===== src/rtl/snn_pkg.sv =====
// Shared constants and handshake state type for the SNN output decoder.
package snn_pkg;
  localparam int N_OUT = 256;
  localparam int M_OUT = $clog2(N_OUT);

  typedef enum logic {
    IDLE   = 1'b0,
    ACKING = 1'b1
  } aer_rx_state_t;
endpackage


===== src/rtl/aer_rx_handshake.sv =====
// 4-phase AER slave: acknowledges each request and flags the cycle on which
// a new event is accepted so the address can be sampled on that same edge.
module aer_rx_handshake
  import snn_pkg::*;
(
  input  logic clk,
  input  logic rst_n,
  input  logic req,
  output logic ack,
  output logic capture_strobe
);

  aer_rx_state_t state_reg;
  aer_rx_state_t state_next;

  always_ff @(posedge clk or negedge rst_n) begin
    if (!rst_n) begin
      state_reg <= IDLE;
    end else begin
      state_reg <= state_next;
    end
  end

  always_comb begin
    state_next = state_reg;
    case (state_reg)
      IDLE:    if (req)  state_next = ACKING;
      ACKING:  if (!req) state_next = IDLE;
      default: state_next = IDLE;
    endcase
  end

  // ack decodes the state register directly, so it is glitch-free and
  // rises/falls one cycle after the corresponding REQ edge.
  always_comb begin
    ack            = (state_reg == ACKING);
    capture_strobe = (state_reg == IDLE) && req;
  end

endmodule


===== src/rtl/snn_decoder.sv =====
// Output decoder: acknowledges every output spike and latches the address of
// the first spike after each image start as the inferred digit.
module snn_decoder
  import snn_pkg::*;
(
  input  logic             CLK,
  input  logic             RST,
  input  logic             NEW_IMAGE,
  input  logic [M_OUT-1:0] AEROUT_ADDR,
  input  logic             AEROUT_REQ,
  output logic             AEROUT_ACK,
  output logic             INFERENCE_DONE,
  output logic [M_OUT-1:0] INFERED_DIGIT
);

  logic             capture_strobe;
  logic             armed_reg;
  logic             done_reg;
  logic [M_OUT-1:0] digit_reg;

  aer_rx_handshake u_handshake (
    .clk            (CLK),
    .rst_n          (RST),
    .req            (AEROUT_REQ),
    .ack            (AEROUT_ACK),
    .capture_strobe (capture_strobe)
  );

  // NEW_IMAGE outranks a coincident capture: that event is dropped and the
  // decoder stays armed for the next one.
  always_ff @(posedge CLK or negedge RST) begin
    if (!RST) begin
      armed_reg <= 1'b1;
      done_reg  <= 1'b0;
      digit_reg <= '0;
    end else if (NEW_IMAGE) begin
      armed_reg <= 1'b1;
      done_reg  <= 1'b0;
    end else if (capture_strobe && armed_reg) begin
      armed_reg <= 1'b0;
      done_reg  <= 1'b1;
      digit_reg <= AEROUT_ADDR;
    end
  end

  assign INFERENCE_DONE = done_reg;
  assign INFERED_DIGIT  = digit_reg;

endmodule


===== config.mk =====
export PLATFORM = ihp-sg13g2
export DESIGN_NAME = snn_decoder
export DESIGN_NICKNAME = d
export VERILOG_FILES = /design/src/rtl/snn_pkg.sv /design/src/rtl/aer_rx_handshake.sv /design/src/rtl/snn_decoder.sv
export SDC_FILE = /design/constraint.sdc
export NUM_CORES = 1
export LEC_CHECK = 0
export BUFFER_PORTS_ARGS = -buffer_cell sg13g2_buf_2
export CORE_AREA = 35 35 98 101
export CTS_CLUSTER_SIZE = 4
export DETAILED_ROUTE_END_ITERATION = 12
export DIE_AREA = 0 0 133 136
export SYNTH_ARGS = -nofsm -noshare
export SYNTH_HDL_FRONTEND = slang
export SYNTH_SLANG_ARGS = --single-unit

===== constraint.sdc =====
create_clock -name CLK -period 0.9 [get_ports CLK]
set_clock_uncertainty 0.05 [all_clocks]
set_input_delay 0.135 -clock CLK [delete_from_list [all_inputs] [get_ports CLK]]
set_output_delay 0.135 -clock CLK [all_outputs]
set_load 0.01 [all_outputs]

==> results.json, run 1 <==
{
  "outcome": "finished, final reports clean",
  "wire_length_of_the_first_global_routing_pass_um": 2541,
  "tightest_slew_ns": 0.1147,
  "drv_fanout": 0,
  "cts_tree": "built",
  "leakagePower_nw": 178.6,
  "die_h_um": 136,
  "final_min_period_over_clock_period_pct": 90.32,
  "worstSetupStartpointType": "flop",
  "dr.pass1.iters": 3,
  "timing.critical_path.buf_inv": 1,
  "critical_path.top_delay_family": "flip-flops",
  "arrival_ns": 0.82,
  "grt_usage_pct": 1.445,
  "drive_gt1_share_pct": 50.91,
  "drt_first_iter_violations": 1,
  "cts_inserted_buffers": 3,
  "antenna_found_initial": 0,
  "die_width_um": 133,
  "power.total_mw": 1.125,
  "routed_wire_length_per_instance_um": 34.22,
  "largest_register_ff_count": 8,
  "cts-root-to-sink-buffers": 2,
  "worst_ir_drop_vdd_mv": 4.062,
  "routed-via-count": 271,
  "largest_net_degree_at_the_start_of_global_routing": 9,
  "layout.cells.most_common_list": "26 x sg13g2_buf_2, 11 x sg13g2_dfrbpq_1, 8 x sg13g2_mux2_1, 3 x sg13g2_nor2_1, 2 x sg13g2_inv_1",
  "rows": 16,
  "cp-end-kind": "flop",
  "hp-class": "in -> reg",
  "design.core.area_mm2": 0.003803,
  "fmax_mhz": 1230,
  "path_clk_slew_ns": 0.07,
  "final.setup.worst_slack_ns": 0.08711,
  "portion_of_netlist_area_occupied_by_mux_cells_pct": 19.00,
  "post-route-util_pct": 26.48,
  "antenna-diode-count": 0,
  "final_net_count": 68,
  "synth_xor_xnor_area_share_pct": 0,
  "buffer_count_from_post_cts_setup_fixing": 0,
  "placer_s_final_routability_congestion_estimate": 0.5141,
  "power_density_mw_per_mm2": 1118,
  "top_level_ports": 22,
  "count_of_unique_library_cells_instantiated_by_yosys": 9,
  "via_count_of_the_first_global_routing_pass": 335,
  "post_synthesis_average_cell_area_um2": 27.28,
  "commonest_non_fill_non_tap_cell_in_the_layout": "sg13g2_buf_2",
  "maxSlewHeadroom_pct": 95.43,
  "critical_path_fanouts_max": 8,
  "compound_gate_portion_of_the_synthesized_area_pct": 1.188,
  "setup-violations-final": 0,
  "pre_cts_setup_slack_ns": 0.02669,
  "antenna_violating_nets_left": 0,
  "post_synth_instance_area_um2": 763.9,
  "fin_tns_setup_ns": 0,
  "maxCapViolations": 0,
  "cts_root_buf": "sg13g2_buf_2",
  "cts_max_level": 1,
  "relative_area_change_from_synthesis_to_final_layout_pct": 31.83,
  "detail_route.vias_per_cell": 4.927,
  "fin_crit_ns": 0.8129,
  "share_of_synthesized_area_occupied_by_flip_flops_and_latches_pct": 70.55,
  "grt_overflow_total": 0,
  "place.port_buffers": 21,
  "synth.ff_latch_count": 11,
  "hold_ws_ns": 0.04395,
  "synthesis.nets": 40,
  "post-route-drc-count": 0,
  "synth_comb_area_leader": "multiplexers",
  "final_hold_viol_count": 0,
  "maxSlewViolCount": 0,
  "cpMaxStageDelayCell": "sg13g2_dfrbpq_1",
  "tapCellCount": 0,
  "ys.warnings.count": 1,
  "timing.setup.critical_path_class": "reg -> reg",
  "required_worst_endpoint_ns": 0.90,
  "worst_path_largest_cell_delay_ns": 0.20,
  "numClockSinks": 11,
  "routed_wirelength_um": 1882,
  "unrepaired_setup_endpoints_after_global_routing": "no",
  "initial_utilization_pct": 20.09,
  "synth-simple-area-share_pct": 5.701,
  "die-area_mm2": 0.01809,
  "synth_cells": 28,
  "place.detailed.hpwl_um": 1641,
  "clock_latency_ns": 0.16,
  "cell_chain_of_the_critical_path": "nor2b_2 -> nand3_1 -> buf_2 -> mux2_1"
}
==> worst paths after layout <==
kind,start,endpoint,slack (ns),cells after the start
worst max register to register,u_handshake.ack$_DFF_PN0_,INFERED_DIGIT[0]$_DFFE_PN0P_,0.09,4
worst min-delay path,NEW_IMAGE,INFERENCE_DONE$_DFFE_PN0P_,0.04,2
min in group asynchronous,RST,INFERENCE_DONE$_DFFE_PN0P_,0.11,1
worst max-delay path,u_handshake.ack$_DFF_PN0_,INFERED_DIGIT[0]$_DFFE_PN0P_,0.09,4
max in group asynchronous,RST,INFERED_DIGIT[1]$_DFFE_PN0P_,0.50,2
worst min register to register,INFERENCE_DONE$_DFFE_PN0P_,INFERENCE_DONE$_DFFE_PN0P_,0.25,2
==> kinds of logic (layout without fill, tap and decap cells) <==
logic type	Yosys count	count (layout)
multiplexers	8	8
flip-flops	11	11
AO/OA/AOI/OAI	1	1
buffers and inverters	3	30
AND/OR/NAND/NOR	5	5
==> power by group <==
group | switching, mW | internal (mW)
Combinational | 0.0691 | 0.0991
Clock | 0.103 | 0.0700
Sequential | 0.0264 | 0.758
Total | 0.198 | 0.927
==> metal layers <==
metal   wire [um]  share of wire, %  global-route usage [%]  vias to the layer above
Metal5          0                 0                       0                        -
Metal2        794                42                   2.764                      113
Metal3       1084                58                   2.970                        2
Metal4          3              0.16                       0                        0
Metal1          -                 -                       -                      156
==> repair_timing <==
action | in CTS | in global routing
gates resized for setup | 0 | 0
endpoints found under the hold margin | 0 | 1
endpoints found under the setup margin | 0 | 0
hold buffers | 0 | 1
==> final cells by class <==
cell class                      instances  area, um^2
Fill cell                             271        2796
Clock inverter                          1       5.443
Sequential cell                        11       538.9
Clock buffer                            3       27.22
Inverter                                2       12.70
Multi-Input combinational cell         14       197.8
Timing Repair Buffer                   24       225.0
==> metrics by stage <==
stage               instance area (um^2)  instances
finish                              1007         55
global route                        1007         55
CTS                                990.7         54
detailed placement                 958.0         50
global placement                   958.0         50
floorplan                          763.9         28
==> Yosys cell counts <==
library cell	n	area [um^2]
sg13g2_buf_4	1	14.52
sg13g2_inv_2	1	7.258
sg13g2_mux2_1	8	145.2
sg13g2_nand3_1	1	9.072
sg13g2_a21oi_1	1	9.072
sg13g2_dfrbpq_1	11	538.9
sg13g2_inv_1	1	5.443
sg13g2_nor2_1	3	21.77
sg13g2_nor2b_2	1	12.70
No activity file was read; power rests on OpenSTA's default activity.
==> run 2: changes to the inputs <==
Settings changed: BUFFER_PORTS_ARGS -buffer_cell sg13g2_buf_2 to default, CTS_BUF_LIST from default to sg13g2_buf_4, DONT_BUFFER_PORTS from default to 1.
==> run 2 against run 1 <==
Effect of this change: worst hold slack got worse by 0.032 ns; clock power increased by 31%; sequential share of layout area increased by 9.1 points; non-clock buffer count decreased by 19; routed wire length decreased by 3.2%; global-route usage about the same; utilization decreased by 3.9 points; count of clock-buffer cells in the layout unchanged; worst setup slack improved by 0.043 ns; critical endpoint is now INFERED_DIGIT[5]$_DFFE_PN0P_; largest cell class unchanged; highest routed layer unchanged.
==> results.json, run 2 (synthesized netlist as in run 1, its figures left out) <==
{
  "worst_ir_drop_vdd_mv": 4.520,
  "final_net_count": 49,
  "cts-root-to-sink-buffers": 2,
  "worst_path_largest_cell_delay_ns": 0.18,
  "maxCapViolations": 0,
  "unrepaired_setup_endpoints_after_global_routing": "no",
  "relative_area_change_from_synthesis_to_final_layout_pct": 12.59,
  "fin_crit_ns": 0.7703,
  "drt_first_iter_violations": 7,
  "maxSlewHeadroom_pct": 96.16,
  "largest_net_degree_at_the_start_of_global_routing": 12,
  "cts_max_level": 1,
  "routed_wire_length_per_instance_um": 50.61,
  "hp-class": "in -> async",
  "cts_root_buf": "sg13g2_buf_4",
  "numClockSinks": 11,
  "initial_utilization_pct": 20.09,
  "cts_inserted_buffers": 3,
  "placer_s_final_routability_congestion_estimate": 0.5105,
  "cts_tree": "built",
  "commonest_non_fill_non_tap_cell_in_the_layout": "sg13g2_dfrbpq_1",
  "cpMaxStageDelayCell": "sg13g2_dfrbpq_1",
  "wire_length_of_the_first_global_routing_pass_um": 2311,
  "largest_register_ff_count": 8,
  "metal3_wirelength_um": 1054,
  "antenna_violating_nets_left": 0,
  "die_width_um": 133,
  "path_clk_slew_ns": 0.04,
  "tightest_slew_ns": 0.09629,
  "dr.pass1.iters": 2,
  "die_h_um": 136,
  "post-route-drc-count": 0,
  "fmax_mhz": 1298,
  "grt_usage_pct": 1.400,
  "cell_chain_of_the_critical_path": "nor2b_2 -> nand3_1 -> buf_4 -> mux2_1",
  "arrival_ns": 0.77,
  "routed-wl-metal4_um": 1,
  "fill_cell_count": 264,
  "routed-via-count": 215,
  "antenna_found_initial": 0,
  "detail_route.vias_per_cell": 5.972,
  "wire_length_on_metal2_um": 765,
  "worstSetupStartpointType": "flop",
  "power_density_mw_per_mm2": 1299,
  "critical_path_fanouts_max": 8,
  "final_min_period_over_clock_period_pct": 85.59,
  "antenna-diode-count": 0,
  "rows": 16,
  "finish.cell_count_without_fillers": 36,
  "placedCellCount": 30,
  "final_hold_viol_count": 0,
  "required_worst_endpoint_ns": 0.90,
  "die-area_mm2": 0.01809,
  "routed_wirelength_um": 1822,
  "layout.cells.most_common_list": "11 x sg13g2_dfrbpq_1, 8 x sg13g2_mux2_1, 4 x sg13g2_buf_4, 3 x sg13g2_nor2_1",
  "tapCellCount": 0,
  "cp-end-kind": "flop",
  "drv_fanout": 0,
  "place.port_buffers": 0,
  "top_level_ports": 22,
  "outcome": "finished, final reports clean",
  "grt_overflow_total": 0,
  "leakagePower_nw": 188.0,
  "drive_gt1_share_pct": 16.67,
  "setup-violations-final": 0,
  "timing.setup.critical_path_class": "reg -> reg",
  "place.detailed.hpwl_um": 1586,
  "post-route-util_pct": 22.61,
  "clock_latency_ns": 0.17,
  "post_cts_resized": 0,
  "design.core.area_mm2": 0.003803,
  "via_count_of_the_first_global_routing_pass": 241,
  "fin_tns_setup_ns": 0,
  "maxSlewViolCount": 0
}
run 2: cell types whose count changed in the layout (fill, tap and decap cells not counted), sizes merged:
cell,change
dlygate4sd3,+1
buf,-20
run 2: power breakdown:
part	total (mW)	switching, mW	internal, mW
combinational	0.0652	0.0157	0.0495
clock	0.227	0.101	0.126
sequential	0.825	0.0615	0.763
total	1.12	0.179	0.938
run 2: cell type report:
type | instances | area, um^2 | area share, %
Clock buffer | 3 | 43.55 | 5.063
Timing Repair Buffer | 5 | 61.69 | 7.173
Sequential cell | 11 | 538.9 | 62.66
Multi-Input combinational cell | 14 | 197.8 | 23.00
Inverter | 2 | 12.70 | 1.477
Clock inverter | 1 | 5.443 | 0.6329
run 2: worst paths after layout:
path | end | slack (ns) | start | depth (start not counted)
max in group asynchronous | INFERED_DIGIT[4]$_DFFE_PN0P_ | 0.77 | RST | 0
worst max-delay path | INFERED_DIGIT[5]$_DFFE_PN0P_ | 0.13 | u_handshake.ack$_DFF_PN0_ | 4
worst min-delay path | armed_reg$_DFFE_PN1P_ | 0.01 | RST | 0
min in group CLK | INFERED_DIGIT[6]$_DFFE_PN0P_ | 0.04 | AEROUT_ADDR[6] | 1
worst min register to register | armed_reg$_DFFE_PN1P_ | 0.28 | armed_reg$_DFFE_PN1P_ | 2
worst max register to register | INFERED_DIGIT[5]$_DFFE_PN0P_ | 0.13 | u_handshake.ack$_DFF_PN0_ | 4
run 2: worst max-delay path: cells and delay by family (launching register included):
| family | cells | cell delay (ns) |
|---|---|---|
| buffers and inverters | 1 | 0.12 |
| DFF | 1 | 0.18 |
| muxes | 1 | 0.14 |
| and+or+nand+nor | 2 | 0.16 |
run 2: through the flow:
step / worst slack (ns) / total power [mW] / instance area (um^2) / hold slack, ns
global placement: 0.1749 / 0.8983 / 778.4 / 0.1182
detailed placement: 0.1276 / 0.9016 / 778.4 / 0.1183
CTS: 0.1263 / 1.132 / 860.0 / 0.01369
floorplan: 0.1612 / 0.8629 / 763.9 / 0.1172
finish: 0.1297 / 1.117 / 860.0 / 0.01213
global route: 0.09311 / 1.154 / 860.0 / 0.006379
run 2: routing by layer:
metal,track usage [%],up-vias,part of all wire (%)
Metal4,0,0,0.055
Metal2,2.434,95,42
Metal5,0,-,0
Metal1,-,118,-
Metal3,3.068,2,58
run 2: timing repair:
| item | in CTS | in global routing |
|---|---|---|
| hold buffers | 2 | 0 |
| setup buffers | 0 | 0 |
| hold endpoints to repair | 3 | 0 |
